File: config.mk
export PLATFORM = ihp-sg13g2
export DESIGN_NAME = mem_port_arbiter
export DESIGN_NICKNAME = d
export VERILOG_FILES = /design/src/rtl/mem_port_arbiter.sv
export SDC_FILE = /design/constraint.sdc
export NUM_CORES = 1
export LEC_CHECK = 0
export ABC_AREA = 1
export BUFFER_PORTS_ARGS = -buffer_cell sg13g2_buf_2
export CORE_UTILIZATION = 50
export DETAILED_ROUTE_END_ITERATION = 8
export PLACE_DENSITY_LB_ADDON = 0.2
export SYNTH_ARGS = -nofsm -noshare
export SYNTH_HDL_FRONTEND = slang
export SYNTH_SLANG_ARGS = --single-unit
File: constraint.sdc
create_clock -name clk -period 3.6 [get_ports clk]
set_clock_uncertainty 0.1 [all_clocks]
set_input_delay 0 -clock clk [delete_from_list [all_inputs] [get_ports clk]]
set_output_delay 0 -clock clk [all_outputs]
set_load 0.1 [all_outputs]
File: src/rtl/mem_port_arbiter.sv
// mem_port_arbiter: shares one single-port memory between instruction fetch
// and the data stage. Data has fixed priority; a starvation counter forces a
// fetch grant after STARVE_MAX data grants while fetch waits. One
// transaction is in flight at a time.
module mem_port_arbiter #(
    parameter int ADDR_W     = 32,
    parameter int DATA_W     = 32,
    parameter int STARVE_MAX = 4
) (
    input  logic              clk,
    input  logic              reset,
    // fetch side
    input  logic              if_req,
    input  logic [ADDR_W-1:0] if_addr,
    input  logic              if_flush,
    output logic              if_gnt,
    output logic              if_rvalid,
    output logic [DATA_W-1:0] if_rdata,
    // data side
    input  logic              d_req,
    input  logic              d_we,
    input  logic [2:0]        d_type,
    input  logic [ADDR_W-1:0] d_addr,
    input  logic [DATA_W-1:0] d_wdata,
    output logic              d_gnt,
    output logic              d_rvalid,
    output logic [DATA_W-1:0] d_rdata,
    // memory side
    output logic              m_req,
    output logic              m_we,
    output logic [2:0]        m_type,
    output logic [ADDR_W-1:0] m_addr,
    output logic [DATA_W-1:0] m_wdata,
    input  logic              m_ack,
    input  logic [DATA_W-1:0] m_rdata
);

    localparam int CNT_W = (STARVE_MAX < 2) ? 1 : $clog2(STARVE_MAX + 1);
    localparam logic [CNT_W-1:0] CNT_MAX = CNT_W'(STARVE_MAX);
    localparam logic [2:0] TYPE_WORD = 3'b010;

    typedef enum logic [1:0] {IDLE, BUSY_IF, BUSY_D} state_t;

    state_t           state_q, state_d;
    logic             done_q;     // completion cycle: rvalid slot, no arbitration
    logic             flush_q;    // in-flight fetch has been squashed
    logic [CNT_W-1:0] starve_cnt;
    logic             done;
    logic             fetch_forced;

    assign done         = (state_q != IDLE) && m_ack;
    assign fetch_forced = if_req && (starve_cnt == CNT_MAX);

    // Next state and combinational grant; grants are masked while in reset
    // and in the completion cycle so grants are at least 3 cycles apart.
    always_comb begin
        state_d = state_q;
        if_gnt  = 1'b0;
        d_gnt   = 1'b0;
        case (state_q)
            IDLE: begin
                if (!reset && !done_q) begin
                    if (d_req && !fetch_forced) begin
                        d_gnt   = 1'b1;
                        state_d = BUSY_D;
                    end else if (if_req) begin
                        if_gnt  = 1'b1;
                        state_d = BUSY_IF;
                    end
                end
            end
            BUSY_IF: if (m_ack) state_d = IDLE;
            BUSY_D:  if (m_ack) state_d = IDLE;
            default: state_d = IDLE;
        endcase
    end

    // State register plus the completion-cycle marker.
    always_ff @(posedge clk or posedge reset) begin
        if (reset) begin
            state_q <= IDLE;
            done_q  <= 1'b0;
        end else begin
            state_q <= state_d;
            done_q  <= done;
        end
    end

    // Memory request: capture the winner's fields, hold them until ack.
    always_ff @(posedge clk or posedge reset) begin
        if (reset) begin
            m_req   <= 1'b0;
            m_we    <= 1'b0;
            m_type  <= 3'b000;
            m_addr  <= '0;
            m_wdata <= '0;
        end else if (d_gnt) begin
            m_req   <= 1'b1;
            m_we    <= d_we;
            m_type  <= d_type;
            m_addr  <= d_addr;
            m_wdata <= d_wdata;
        end else if (if_gnt) begin
            m_req   <= 1'b1;
            m_we    <= 1'b0;
            m_type  <= TYPE_WORD;
            m_addr  <= if_addr;
            m_wdata <= '0;
        end else if (done) begin
            m_req   <= 1'b0;
        end
    end

    // Flush latch: set during a fetch in flight or in its grant cycle,
    // cleared when that fetch completes.
    always_ff @(posedge clk or posedge reset) begin
        if (reset) begin
            flush_q <= 1'b0;
        end else if (done && state_q == BUSY_IF) begin
            flush_q <= 1'b0;
        end else if (if_flush && (state_q == BUSY_IF || if_gnt)) begin
            flush_q <= 1'b1;
        end
    end

    // Fetch completion: pulse rvalid and update rdata unless squashed, so
    // if_rdata keeps its last delivered word.
    always_ff @(posedge clk or posedge reset) begin
        if (reset) begin
            if_rvalid <= 1'b0;
            if_rdata  <= '0;
        end else begin
            if_rvalid <= 1'b0;
            if (done && state_q == BUSY_IF && !(flush_q || if_flush)) begin
                if_rvalid <= 1'b1;
                if_rdata  <= m_rdata;
            end
        end
    end

    // Data completion: pulse for loads and stores; only loads touch d_rdata.
    always_ff @(posedge clk or posedge reset) begin
        if (reset) begin
            d_rvalid <= 1'b0;
            d_rdata  <= '0;
        end else begin
            d_rvalid <= 1'b0;
            if (done && state_q == BUSY_D) begin
                d_rvalid <= 1'b1;
                if (!m_we) d_rdata <= m_rdata;
            end
        end
    end

    // Starvation counter: counts data grants that overtook a waiting fetch.
    always_ff @(posedge clk or posedge reset) begin
        if (reset) begin
            starve_cnt <= '0;
        end else if (!if_req || if_gnt) begin
            starve_cnt <= '0;
        end else if (d_gnt && starve_cnt != CNT_MAX) begin
            starve_cnt <= starve_cnt + CNT_W'(1);
        end
    end

endmodule

# Word level (Yosys, flattened, before mapping)

Cells that the tools add are included.

Register bits: 142

Equality and inequality tests: 7
Reductions and logical operators: 26
Add/sub/neg operators: 1
Muxes and demuxes: 29
Bitwise operators: 1

Operators by type and width:

| cell                | count |
|---|---|
| $mux 32             | 4 |
| $mux 1              | 16 |
| $mux 3              | 4 |
| $logic_and 1x1->1   | 9 |
| $mux 2              | 4 |
| $reduce_bool 2->1   | 4 |
| $ne 3x3->1 const B  | 2 |
| $logic_not 1->1     | 5 |
| $pmux 2 s2          | 1 |
| $add 3x1->3 const B | 1 |
| $eq 3x3->1 const B  | 1 |
| $logic_or 1x1->1    | 3 |
| $reduce_and 3->1    | 1 |
| $reduce_bool 3->1   | 1 |
| $eq 2x1->1 const B  | 1 |
| $eq 2x2->1 const B  | 1 |
| $logic_not 2->1     | 1 |
| $ne 2x1->1 const B  | 1 |
| $ne 2x2->1 const B  | 1 |
| $reduce_and 2->1    | 1 |
| $reduce_or 2->1     | 1 |
| $not 1->1           | 1 |

# Logic depth before layout (Yosys ltp)

Gate-level depths: netlist (run 1).

Depth in word-level cells: 11
Gate-level depth with buffers: 11
Mapped depth without buffers: 8

# Worst setup path before layout (run 1)

OpenSTA, ideal clock, no wires.

Path kind: register to register
Start: register starve_cnt[0]
End: register m_wdata[0]
Setup slack: 2.258 ns
Required time: 3.373 ns
Cell stages (with the launch flop): 9
Path buffers: 2
Arrival: 1.115 ns
Path through: dfrbpq_1 nor2_2 nand3_1 nand3_1 nor2b_1 buf_2 buf_1 nand2_1 o21ai_1

Longest elaborated chain between the ends: 8
Elaborated cells between the ends (all ways): 12
Those cells by class: 1 x eq/ne; 7 x mux; 4 x reduce/logical

Ends and longest elaborated chain:

| what                                         | RTL line | source |
|---|---|---|
| start, declared                              | 47       | `logic [CNT_W-1:0] starve_cnt;` |
| start signal, assigned                       | 162      | `starve_cnt <= starve_cnt + CNT_W'(1);` |
| $eq 3x3->1 (*)                               | 52       | `assign fetch_forced = if_req && (starve_cnt == CNT_MAX);` |
| $logic_and 1x1->1 (*)                        | 52       |  |
| $logic_not 1->1 (*)                          | 63       | `if (d_req && !fetch_forced) begin` |
| $logic_and 1x1->1 (*)                        | 63       |  |
| $mux 1 (*)                                   | 63       |  |
| $mux 1 (*)                                   | 62       | `if (!reset && !done_q) begin` |
| $mux 1 (*)                                   | 60       | `case (state_q)` |
| via d_gnt                                    | 25       | `output logic d_gnt,` |
| $mux 32 or $reduce_bool 2->1 (tied branches) | n/a      |  |
| end signal, assigned                         | 102      | `m_wdata <= d_wdata;` |
| end, declared                                | 33       | `output logic [DATA_W-1:0] m_wdata,` |

The timed path passes the listed nets; every way through them passes the cells marked *.
A chain may end at the register's enable or synchronous reset.

# Worst setup path after layout (run 1)

Start: register starve_cnt[0]
End: register m_addr[29]

Longest elaborated chain between the ends: 8
Elaborated cells between the ends (all ways): 12
Those cells by class: 1 x eq/ne; 7 x mux; 4 x reduce/logical

Ends and longest elaborated chain:

| what                                         | RTL line | source |
|---|---|---|
| $eq 3x3->1 (*)                               | 52       |  |
| $logic_and 1x1->1 (*)                        | 52       |  |
| $logic_not 1->1 (*)                          | 63       |  |
| $logic_and 1x1->1 (*)                        | 63       |  |
| $mux 1                                       | 63       |  |
| $mux 1                                       | 62       |  |
| $mux 1                                       | 60       |  |
| $mux 32 or $reduce_bool 2->1 (tied branches) | n/a      |  |
| end signal, assigned                         | 101      | `m_addr <= d_addr;` |
| end signal, assigned                         | 107      | `m_addr <= if_addr;` |
| end, declared                                | 32       | `output logic [ADDR_W-1:0] m_addr,` |

Every way passes the cells marked *; elsewhere a longest branch is shown, timed or not.

==> summary by stage, run 1 <==
Synth
The number of warnings printed during yosys synthesis is 1. After synthesis, the cell types taking the most area are sg13g2_dfrbpq_1 (61%), sg13g2_nand2_1 (8.8%), sg13g2_o21ai_1 (5.5%). The cell taking the most area after synthesis is sg13g2_dfrbpq_1.

The proportion of netlist area held by the largest area contributor is 61.26%. Synthesis produced a netlist with a net count of 794. In this run the mean area of a mapped cell was 17.31 um2. The sequential element share of the synthesized area is 61.26%. The number of instances in the synthesized netlist is 656. The synthesis-stage register bit count is 142. Summing every instance area after synthesis gives around 11000 um2. The number of library cell types mapped by synthesis is 23.

Detailed routing
The final antenna-violating net count is 0. The post-detailed-route DRC marker count is 0. The via total after detailed routing is 6405.

Before antenna repair, the detailed router went through 5 iterations. The Metal2 wire length is 18.11 mm. The average routed wire per standard cell is 26.72 um. The total length of routed Metal3 wires is 11.94 mm. The number of vias per cell after detailed routing is 5.474.

The number of DRC markers in iteration 0 is 438. Wires add up to approximately 31 mm. The Metal4 wire length is 1.211 mm.

Cells and area
The most frequent standard cell in the layout excluding fill and tap cells is sg13g2_buf_2. Leaving out fill and tap cells, the most frequent cells in the layout are sg13g2_buf_2 (274), sg13g2_dlygate4sd3_1 (143), sg13g2_dfrbpq_1 (142). Cells with a size suffix above 1 make up roughly 28% of the layout. The area growth from synthesis to layout is 55.15%. The count of antenna diodes in the layout is 0. The final layout net count is ~1300.

STA
The worst slew margin relative to its limit is 88.89%. Setup repair after global routing left no endpoint under its margin. Across all hold checks on the routed design, the worst slack comes to 77.47 ps. Derived from the worst setup path, the maximum achievable clock frequency is between 400 and 500 MHz. Of the available clock period, the critical path in the final layout requires 61.70%.

The number of hold violations in the final report is 0. The total count of max-transition violations in the final report was 0. The number of max-fanout violations in the final report is 1. The measured slew at the worst slew-check pin is 278.6 ps.

Setup violations remaining at the end of the flow were counted as 0. The final critical delay including setup and external delays is 2221 ps. Adding up every negative setup slack in the final design gives 0 ps.

Flow run
The number of max-capacitance violations reported is 0.

Critical path
The worst setup path is of the register to register kind. The endpoint type of the worst setup path is a register. The startpoint type of the worst setup path is a register. For the worst setup path, the data arrival time is around 2400 ps. The data required time at the worst endpoint is 3750 ps. Along the worst path, the maximum fanout reaches 8.

Clock tree
After clock tree synthesis, the clock-pin slew on the worst setup and hold paths is approximately 30 ps. The H-tree was split into 5 levels. The clock passes through at most 3 buffers. The number of clock buffers inserted by TritonCTS is 49. At the later pin of the worst-skew pair, clock insertion delay measures 360 ps. The number of sinks on the clock net is 142. Post-CTS timing repair inserted 0 buffers for setup. The tree is rooted in a sg13g2_buf_8.

The clock tree from TritonCTS is built.

GRT
The largest net degree at the start of global routing is 17. The via count of the first global-routing pass is 6496. Summed over all layers, the global routing overflow is 0. The first global-routing pass estimated about 47 mm of wire. The all-layer global routing usage is between 10 and 15%. The number of antenna violations at the first check in global routing is 0.

Placement
The detailed placer's ending HPWL is 21.52 mm. The number of port buffers is 274. The global placement routability congestion is 0.5563.

Die
The floorplan has 39 rows. The core region is about 22000 um2. For this design the top-level I/O count stands at 275. The floorplan step defined a die boundary enclosing around 34000 um2. Measured along the y axis, the die boundary spans 185.7 um. The number of tap cells inserted is 0. The effective utilization at floorplan is 51.27%.

The floorplan step set the die width to 185.7 um.

Power
The analysis attributes to cell leakage a power of 469.1 nW. The power density over the cells is 482.1 nW/um2. Across the VDD grid, the largest voltage drop is 7672 uV.

Status
The final reports fail on max-fanout violations. The run finished, with violations left.

Min path
The worst min-delay path class is input pin to register.
-- through the flow --
stage	utilization, %	total power, W	instance area, um2	cells	worst slack [ps]
2_1_floorplan	-	0.005780	11360	656	869.5
3_3_place_gp	61.87	0.006411	13700	964	1623
3_5_place_dp	61.87	0.006454	13700	964	1501
4_1_cts	79.55	0.008475	17620	1170	1419
5_1_grt	79.55	0.008750	17620	1170	1180
6_report	79.55	0.008494	17620	1170	1379
-- sequential cells by signal, indices dropped and copies added (netlist names), 2 cells and up --
| signal | cells |
|---|---|
| m_type | 3 |
| starve_cnt | 3 |
| d_rdata | 32 |
| m_addr | 32 |
| state_q | 2 |
| m_wdata | 32 |
| if_rdata | 32 |
-- worst paths after layout --
check	from	to	slack [ps]	cells after the start
worst max-delay path	starve_cnt[0]	m_addr[29]	1380	11
worst min-delay path	d_wdata[23]	m_wdata[23]	80	4
worst max register to register	starve_cnt[0]	m_addr[29]	1380	11
worst min register to register	d_rdata[10]	d_rdata[10]	190	2
max in group asynchronous	reset	if_rdata[6]	2160	7
min in group asynchronous	reset	d_rdata[20]	290	3
-- cell families after synthesis --
kind of cell,synth area share (%)
DFF,61.26
buffers and inverters,9.666
xor gates and xnor gates,0.1278
and+or+nand+nor,20.64
AOI/OAI and AO/OA,8.308
-- what timing repair did --
action	CTS	global route
hold buffers	143	0
endpoints found under the hold margin	146	0
resized for setup	0	0
-- area by class of cell --
cell class                 count  area (um2)
inverter                      78       437.3
sequential                   142        6956
clock buffer                  49        1504
timing repair buffer         489        5343
multi-input combinational    398        3302
clock inverter                14       76.20
fill                         813        4529
-- critical path: stages (launching register included) --
cell and delay, ps:
sg13g2_dfrbpq_1 210, sg13g2_nor2_2 100, sg13g2_nand3_1 130, sg13g2_nand2_1 60, sg13g2_nand3_1 200, sg13g2_nand2_2 160
sg13g2_buf_1 190, sg13g2_buf_1 200, sg13g2_buf_1 200, sg13g2_nand3_1 120, sg13g2_dlygate4sd3_1 400, sg13g2_nand2_1 30
-- metal layers --
layer   track usage (%)  share of wire (%)
Metal3            16.00                 38
Metal5                0                  0
Metal4           0.2214                3.9
Metal2            33.96                 58
-- cell usage after synthesis --
cell type / number
sg13g2_inv_1: 77
sg13g2_nand4_1: 1
sg13g2_nand2b_1: 66
sg13g2_buf_16: 4
sg13g2_buf_1: 9
sg13g2_xor2_1: 1
sg13g2_nand2_2: 1
sg13g2_dfrbpq_1: 142
sg13g2_nor2_2: 2
sg13g2_nor2_1: 43
sg13g2_buf_4: 5
sg13g2_buf_8: 11
sg13g2_nor2b_2: 1
sg13g2_a21oi_1: 35
sg13g2_nor3_1: 2
sg13g2_and3_1: 1
sg13g2_o21ai_1: 69
sg13g2_and2_1: 1
sg13g2_buf_2: 9
sg13g2_nor2b_1: 1
sg13g2_nand2_1: 138
sg13g2_nand3_1: 36
sg13g2_inv_8: 1
-- power by group --
| part | total [W] | switching (W) | internal, W |
|---|---|---|---|
| Clock | 0.00190 | 0.000573 | 0.00133 |
| Combinational | 0.00336 | 0.00268 | 0.000686 |
| Sequential | 0.00323 | 0.000241 | 0.00299 |
| Total | 0.00849 | 0.00349 | 0.00500 |
No activity file was read; power rests on OpenSTA's default activity.
==> run 2: changes to the inputs <==
--- a/config.mk
+++ b/config.mk
@@ -5,9 +5,9 @@
 export SDC_FILE = /design/constraint.sdc
 export NUM_CORES = 1
 export LEC_CHECK = 0
-export ABC_AREA = 1
+export ABC_AREA = 0
 export BUFFER_PORTS_ARGS = -buffer_cell sg13g2_buf_2
-export CORE_UTILIZATION = 50
+export CORE_UTILIZATION = 49
 export DETAILED_ROUTE_END_ITERATION = 8
 export PLACE_DENSITY_LB_ADDON = 0.2
 export SYNTH_ARGS = -nofsm -noshare
==> constraint.sdc (replaced) <==
create_clock -name clk -period 2.05 [get_ports clk]
set_clock_uncertainty 0.1 [all_clocks]
set_input_delay 0 -clock clk [delete_from_list [all_inputs] [get_ports clk]]
set_output_delay 0 -clock clk [all_outputs]
set_load 0.1 [all_outputs]
==> run 2 against run 1 <==
  * Final cell count down 15%
  * Routed wire length up 0.85%
  * Critical path type unchanged
  * The run still ends with max-fanout violations unresolved
  * Highest routed layer is now Metal5
  * Register-to-register slack worse by 1200 ps
  * Clock-buffer cell count is the same
==> summary by stage, run 2 <==
GRT
The final global-route overflow total is 0. The via count of the first global-routing pass was around 6000. Entering global routing, the biggest net connects 17 pins. The number of antenna violations at the first check in global routing came to 0. The global-route wire length before repair is 46.51 mm. For this run, the total global-route usage over all layers was measured as 12.23%.

Status
The checks that failed: max-fanout violations. The flow ran to the end, but the final reports show violations.

Power
The part of the power in combinational logic is about 40%. Dividing total power by cell area gives a power density of 860.4 nW/um2. The final total power is 0.01485 W. The maximum vdd ir drop is 7141 uV. In this run the power spent charging and discharging nets is 0.005831 W. In this run, the clock network consumes 22.4% of the power.

For this design the static power due to leakage is 496.3 nW. The switching part of the total is just under 40%. Registers are responsible for 37.7% of the overall power.

The internal power of the cells is 0.009018 W.

Synth
After synthesis, flip-flops and latches occupy about 63% of the total area. The post-synthesis share of cell area spent on and, or, nand and nor gates is 7.371%. The synthesized area per cell is 22.92 um2.

By instance count, the leading cell after synthesis is sg13g2_dfrbpq_1. In the synthesized netlist the dominant register cell turns out to be sg13g2_dfrbpq_1. The cell area that synthesis handed to floorplanning was 11000 um2.

The synthesized-area fraction occupied by xor and xnor cells is 0%. After synthesis, the cell types taking the most area are sg13g2_dfrbpq_1 (63%), sg13g2_mux2_1 (11%), sg13g2_a221oi_1 (4.4%). The number of instances in the synthesized netlist is 480. Synthesis produced a netlist with a net count of about 620. In this run, synthesis produced a sequential element count of 142. The proportion of netlist area held by the largest area contributor is between 60% and 70%. The dominant combinational cell family by area after synthesis is multiplexers. Synthesis instantiated 26 different standard cells from the library.

The number of warnings printed during yosys synthesis is 1. The portion of synthesized area spent on multiplexers is 10.55%. The cell taking the most area after synthesis is sg13g2_dfrbpq_1. The commonest cells after synthesis are sg13g2_dfrbpq_1 (142), sg13g2_inv_1 (69), sg13g2_mux2_1 (64), sg13g2_nor2b_1 (40), sg13g2_nor2_1 (39). Summing the areas of all compound-gate instances in the mapped netlist gives 9.416% of the synthesized area.

Clock tree
The maximum clock path buffer count is 3. TritonCTS created 49 clock buffers. The cell chosen for the clock root is sg13g2_buf_8. The number of sinks on the clock net is roughly 140.

The clock reaches the later pin of the worst-skew pair after approximately 360 ps. The H-tree generated during clock tree synthesis spans 5 levels. The clock slew seen by the registers of the worst setup and hold paths is around 30 ps.

TritonCTS built the clock tree. The total setup buffers inserted after CTS is 0.

Detailed routing
After detailed routing, the Metal4 layer carries 1.447 mm of wire. The average routed wire per standard cell is 31.62 um. The routed design uses 12.59 mm of Metal3 wire. The via total after detailed routing is about 5600. After detailed routing, the number of remaining DRC violations is 0. The pre-antenna-repair detailed-routing pass consisted of 5 iterations. The final antenna-violating net count is 0. Using the TritonRoute via totals, the vias-per-cell ratio works out to around 5.6.

The Metal2 wire length is around 17 mm. After the first detailed-routing iteration, the DRC count stood at between 300 and 400. The highest layer touched by signal routing is Metal5. The post-detailed-routing wire length is 31.53 mm.

Cells and area
The area growth from synthesis to layout is 56.86%. Once layout is complete, the utilization of the core stands at 78.42%. The most frequent standard cell in the layout excluding fill and tap cells is sg13g2_buf_2. The count of antenna diodes in the layout is 0. The count of filler cells inserted in the layout is 740. The area of combinational cells with multiple inputs is 3008 um2. The library cells used most frequently in the layout, excluding fill and tap cells, are sg13g2_buf_2 (279), sg13g2_dlygate4sd3_1 (143), sg13g2_dfrbpq_1 (142).

The share of layout cells above drive strength 1 is 33.50%. Across the whole layout, storage elements account for 6956 um2. The final layout net count is approximately 1100.

STA
The measured slew at the worst slew-check pin is 306.5 ps. Static timing analysis puts the maximum clock frequency at 524.9 MHz. Setup repair after global routing left no endpoint under its margin.

Headroom to the max-slew limit came out at between 80% and 90%. Summed over all failing endpoints, the final setup total negative slack is 0 ps. The final worst slack is about 140 ps. The number of hold violations in the final report is 0. The number of max-fanout violations in the final report is 1. The smallest hold slack is approximately 82 ps. Setup violations remaining at the end of the flow were counted as 0. The final critical delay including setup and external delays is 1905 ps. The final worst-path cycle share is 92.94%. The total count of max-transition violations in the final report is 0.

Flow run
The number of max-capacitance violations reported is 0.

Die
The die is 184.8 um wide. The die extent in y is 184.8 um. The core area is 22010 um2. The number of tap cells inserted is 0. The effective utilization at floorplan is 50.00%. The row count is 39.

The die covers 34170 um2. During I/O placement, the number of pins put on the boundary was 275.

Placement
The detailed placer's ending HPWL is 20.75 mm. The count of buffers added on input and output ports is 274. The worst slack at placement is approximately 500 ps. The congestion estimate from routability-driven global placement came to between 0.6 and 0.7.

Critical path
The startpoint type of the worst setup path is a register. STA classifies the critical path endpoint as a register. Data on the critical path arrives at its endpoint at ~2000 ps. The data required time at the worst endpoint is 2190 ps. Along the worst path, the maximum fanout reaches 8. The critical path is of the register to register type.

Min path
The worst min-delay path class is input pin to register.
run 2: cell types whose count changed in the layout (fill, tap and decap cells not counted), sizes merged, moves of 34 or more:
cell,before,now
a21o,0,36
mux2,0,64
nand2,139,3
nand2b,66,5
nand3,36,2
nor2b,2,41
o21ai,69,5
run 2: kinds of logic after synthesis:
logic type | after synthesis
and+or+nand+nor | 96
DFF | 142
muxes | 64
buffers and inverters | 99
AOI/OAI and AO/OA | 79
run 2: power groups by stage:
stage                     sequential (W)  combinational [W]  clock (W)
after global placement           0.00557            0.00544          0
after global routing             0.00567            0.00609    0.00349
after CTS                        0.00557            0.00586    0.00335
final                            0.00560            0.00592    0.00333
after detailed placement         0.00558            0.00548          0
after floorplan                  0.00907           0.000846          0
run 2: metal layers:
metal | up-vias | track usage (%)
Metal2 | 2635 | 32.89
Metal4 | 2 | 0.5269
Metal5 | - | 0
Metal3 | 227 | 17.27
Metal1 | 2748 | -
run 2: critical path, cell delays in order, from the launching register on:
cell and delay, ps:
sg13g2_dfrbpq_1 200, sg13g2_or4_1 270, sg13g2_nor2_2 100, sg13g2_nor2b_2 220
sg13g2_buf_2 180, sg13g2_buf_1 180, sg13g2_a221oi_1 120, sg13g2_dlygate4sd3_1 410
run 2: timing repair:
item / CTS / global route
endpoints found under the hold margin: 148 / 0
resized for setup: 0 / 3
hold buffers: 143 / 0
endpoints found under the setup margin: 0 / 8
run 2: worst paths after layout:
path                                    end  startpoint  slack [ps]  cells past startpoint
worst max-delay path             m_addr[28]  state_q[0]         140                      7
worst min-delay path             m_addr[14]  d_addr[14]          80                      4
worst max register to register   m_addr[28]  state_q[0]         140                      7
worst min register to register    m_type[1]   m_type[1]         210                      2
max in group asynchronous        m_wdata[7]       reset         920                      6
min in group asynchronous       d_rdata[14]       reset         190                      3
run 2: layout make-up:
| class | instances | area share, % |
|---|---|---|
| clock buffers | 49 | 8.715 |
| repair buffers | 483 | 30.86 |
| multi-input cells | 239 | 17.43 |
| flip-flops and latches | 142 | 40.31 |
| clock inverters | 14 | 0.4415 |
| inverters | 70 | 2.250 |
run 2: through the flow:
stage | cell area, um2 | cells
final | 17260 | 997
after global placement | 13340 | 791
after CTS | 17250 | 997
after floorplan | 11000 | 480
after global routing | 17260 | 997
after detailed placement | 13340 | 791
==> run 3: changes to the inputs <==
--- a/config.mk
+++ b/config.mk
@@ -9,7 +9,7 @@
 export BUFFER_PORTS_ARGS = -buffer_cell sg13g2_buf_2
 export CORE_UTILIZATION = 49
 export DETAILED_ROUTE_END_ITERATION = 8
-export PLACE_DENSITY_LB_ADDON = 0.2
+export PLACE_DENSITY = 0.91
 export SYNTH_ARGS = -nofsm -noshare
 export SYNTH_HDL_FRONTEND = slang
 export SYNTH_SLANG_ARGS = --single-unit
==> constraint.sdc (replaced) <==
create_clock -name clk -period 2.05 [get_ports clk]
set_clock_uncertainty 0.1 [all_clocks]
set_input_delay 0 -clock clk [delete_from_list [all_inputs] [get_ports clk]]
set_output_delay 0 -clock clk [all_outputs]
set_load 0.02 [all_outputs]
==> run 3 against run 2 <==
  * The run still ends with max-fanout violations unresolved
  * Hold slack improved by 10 ps
  * First-iteration DRC count rose by 20%
  * Non-clock buffer count decreased by 4
  * Global-route usage up 0.80 points
  * Design area decreased by 0.14%
  * Routed wire length is 7.0% higher
  * Clock power barely moved
  * Critical path type unchanged
  * Clock-buffer cell count did not move
  * Via count rose by 3.2%
==> summary by stage, run 3 (synthesized netlist as in run 2, its figures left out) <==
Cells and area
Measured on the finished design, the core utilization comes to 78.32%. The number of antenna diodes in the final layout is 0. The share of layout cells above drive strength 1 is 33.43%. The final layout net count is 1119. The finished layout holds between 900 and 1000 standard cells, fillers aside.

The most frequent standard cell in the layout excluding fill and tap cells is sg13g2_buf_2. Relative to the synthesized area, the layout overhead comes to 56.65%. Leaving out fill and tap cells, the most frequent cells in the layout are sg13g2_buf_2 (277), sg13g2_dlygate4sd3_1 (145), sg13g2_dfrbpq_1 (142). Once layout is done, the placed cells without fillers occupy about 17000 um2.

STA
The final worst slack is 115.9 ps. The number of max-fanout violations in the final report is 1. Setup repair after global routing left no endpoint under its margin.

For the finished layout, the period the worst path requires is 1934 ps. The number of hold violations in the final report is 0. Setup violations remaining at the end of the flow were counted as 0.

The achievable frequency is 517.0 MHz. The total count of max-transition violations in the final report was 0. The worst slew margin relative to its limit is 88.55%. For the pin with the worst max-slew slack, the measured transition is 287.0 ps. Of the available clock period, the critical path in the final layout requires 94.34%. The total negative slack for setup checks is 0 ps.

GRT
The all-layer global routing usage is between 10% and 20%. The global-route wire length before repair is 49.22 mm. Entering global routing, the biggest net connects 17 pins. The via count of the first global-routing pass is 6107. After global routing the overflow that remains totals 0. The number of antenna violations at the first check in global routing is 0.

Die
The core area is 22010 um2. For this floorplan the total number of well-tap instances is 0. The row count is 39.

Once the floorplan was initialized, standard cells occupied between 40% and 50% of the core. Measured along the y axis, the die boundary spans ~180 um. The width of the chip is roughly 180 um.

The top-level I/O count is ~280. The die covers between 30000 and 40000 um2.

Detailed routing
The number of vias per cell after detailed routing is 5.832. The Metal2 wire length is roughly 18 mm. The post-detailed-route DRC marker count is 0. The final antenna-violating net count is 0. Across all layers, the routed design uses 5791 vias. After the first detailed-routing iteration, the DRC count stood at 440.

The Metal4 wire length is 2.627 mm. The total length of routed Metal3 wires is between 10 and 15 mm. The routed design has around 34 mm of wire.

The pre-antenna-repair detailed-routing pass consisted of 5 iterations. After detailed routing, the average wire length per cell comes to 33.96 um.

Clock tree
The maximum clock path buffer count is 3. After clock tree synthesis, the clock-pin slew on the worst setup and hold paths is 30 ps. The number of clock buffers inserted by TritonCTS is between 40 and 50. TritonCTS built the clock tree. In this run the number of H-tree levels came out at 5. CTS placed an instance of sg13g2_buf_8 at the clock tree root.

The clock drives 142 sinks. The worst-skew pair later-pin latency is between 300 and 400 ps.

Critical path
The cell type of the slowest stage on the worst timing path is sg13g2_dlygate4sd3_1. STA puts the critical path data required time at between 2000 and 2500 ps. Setup slack on the worst reg-to-reg path comes out at between 100 and 150 ps. The most repeated library cell on the critical path is sg13g2_buf_1. The most critical setup path has its startpoint at state_q[0].

STA classifies the critical path endpoint as a register. STA classifies the critical path startpoint as a register. The largest stage delay on the critical path is between 400 and 500 ps.

The worst setup path category is register to register. The number of cells on the worst reg-to-reg path is 7. The arrival time at the worst endpoint is between 2000 and 2500 ps. The launch point of the worst reg-to-reg path is state_q[0]. The signal on the critical path passes through or4_1, nor2_2, nor2b_2, buf_1, buf_1, a221oi_1, dlygate4sd3_1.

The maximum fanout count along the critical path is 8. In this run the critical register-to-register path is captured at m_addr[7].

Min path
The cell count of the worst hold path is 4. The worst min-delay path class is input pin to register. The startpoint identified for the worst hold timing path is if_addr[8]. The path with the worst hold slack has its endpoint at m_addr[8].

Placement
The placed instances occupy a cell area of 13250 um2. The wire-length estimate of the detail-placed layout is 20.37 mm. At the placement stage, the worst setup path has a slack of 560.0 ps. After detailed placement, the design holds a cell count of 781.

The congestion estimate from routability-driven global placement came to 0.6019. Port buffering added 274 buffers.

Status
The flow ran to the end, but the final reports show violations. The checks that failed: max-fanout violations.

Power
Across the VDD grid, the largest voltage drop is 4277 uV. In this run the static leakage power is 505.6 nW. In this run the power density over the cells is 691.6 nW/um2.

Flow run
The number of max-capacitance violations reported is 0.
run 3: stage by stage:
step	hold WS, ps	power (W)
6_report	92.29	0.01192
5_1_grt	80.76	0.01230
4_1_cts	75.47	0.01175
3_5_place_dp	77.80	0.008022
3_3_place_gp	74.53	0.007928
2_1_floorplan	-17.41	0.006903
run 3: area by class of cell:
cell class              count  area, um2
clock inverters            14      76.20
multi-input cells         239       3008
clock buffers              49       1504
repair buffers            479       5302
inverters                  70      388.3
flip-flops and latches    142       6956
fillers                   707       4772
run 3: timing repair:
item                                   in CTS  in global routing
gates resized for setup                     0                  0
setup endpoints to repair                   0                 10
hold buffers                              145                  0
setup buffers                               0                  4
endpoints found under the hold margin     147                  0
run 3: how the worst max path moves through the flow:
| stage | slack, ps | endpoint | depth (start not counted) |
|---|---|---|---|
| finish | 120 | m_addr[7] | 7 |
| global route | 5 | m_addr[7] | 7 |
| CTS | 200 | m_addr[22] | 7 |
| detailed placement | 560 | m_wdata[18] | 6 |
| global placement | 620 | m_wdata[24] | 6 |
| floorplan | 500 | d_rdata[0] | 1 |
run 3: critical path: cells and delay by family (launching register included):
kind	cells	cell delay, ps
buf+inv	3	840
simple gates	3	530
flops	1	200
compound gates	1	150
run 3: routing by layer:
layer | up-vias | GRT usage (%) | part of all wire [%]
Metal5 | - | 0 | 0.0089
Metal4 | 2 | 2.015 | 7.8
Metal3 | 273 | 17.94 | 40
Metal2 | 2768 | 34.19 | 53
Metal1 | 2748 | - | -
run 3: where the power goes:
group	switching, W	internal [W]	total, W
Clock	0.00101	0.00233	0.00334
Combinational	0.00147	0.00150	0.00297
Sequential	0.000429	0.00518	0.00560
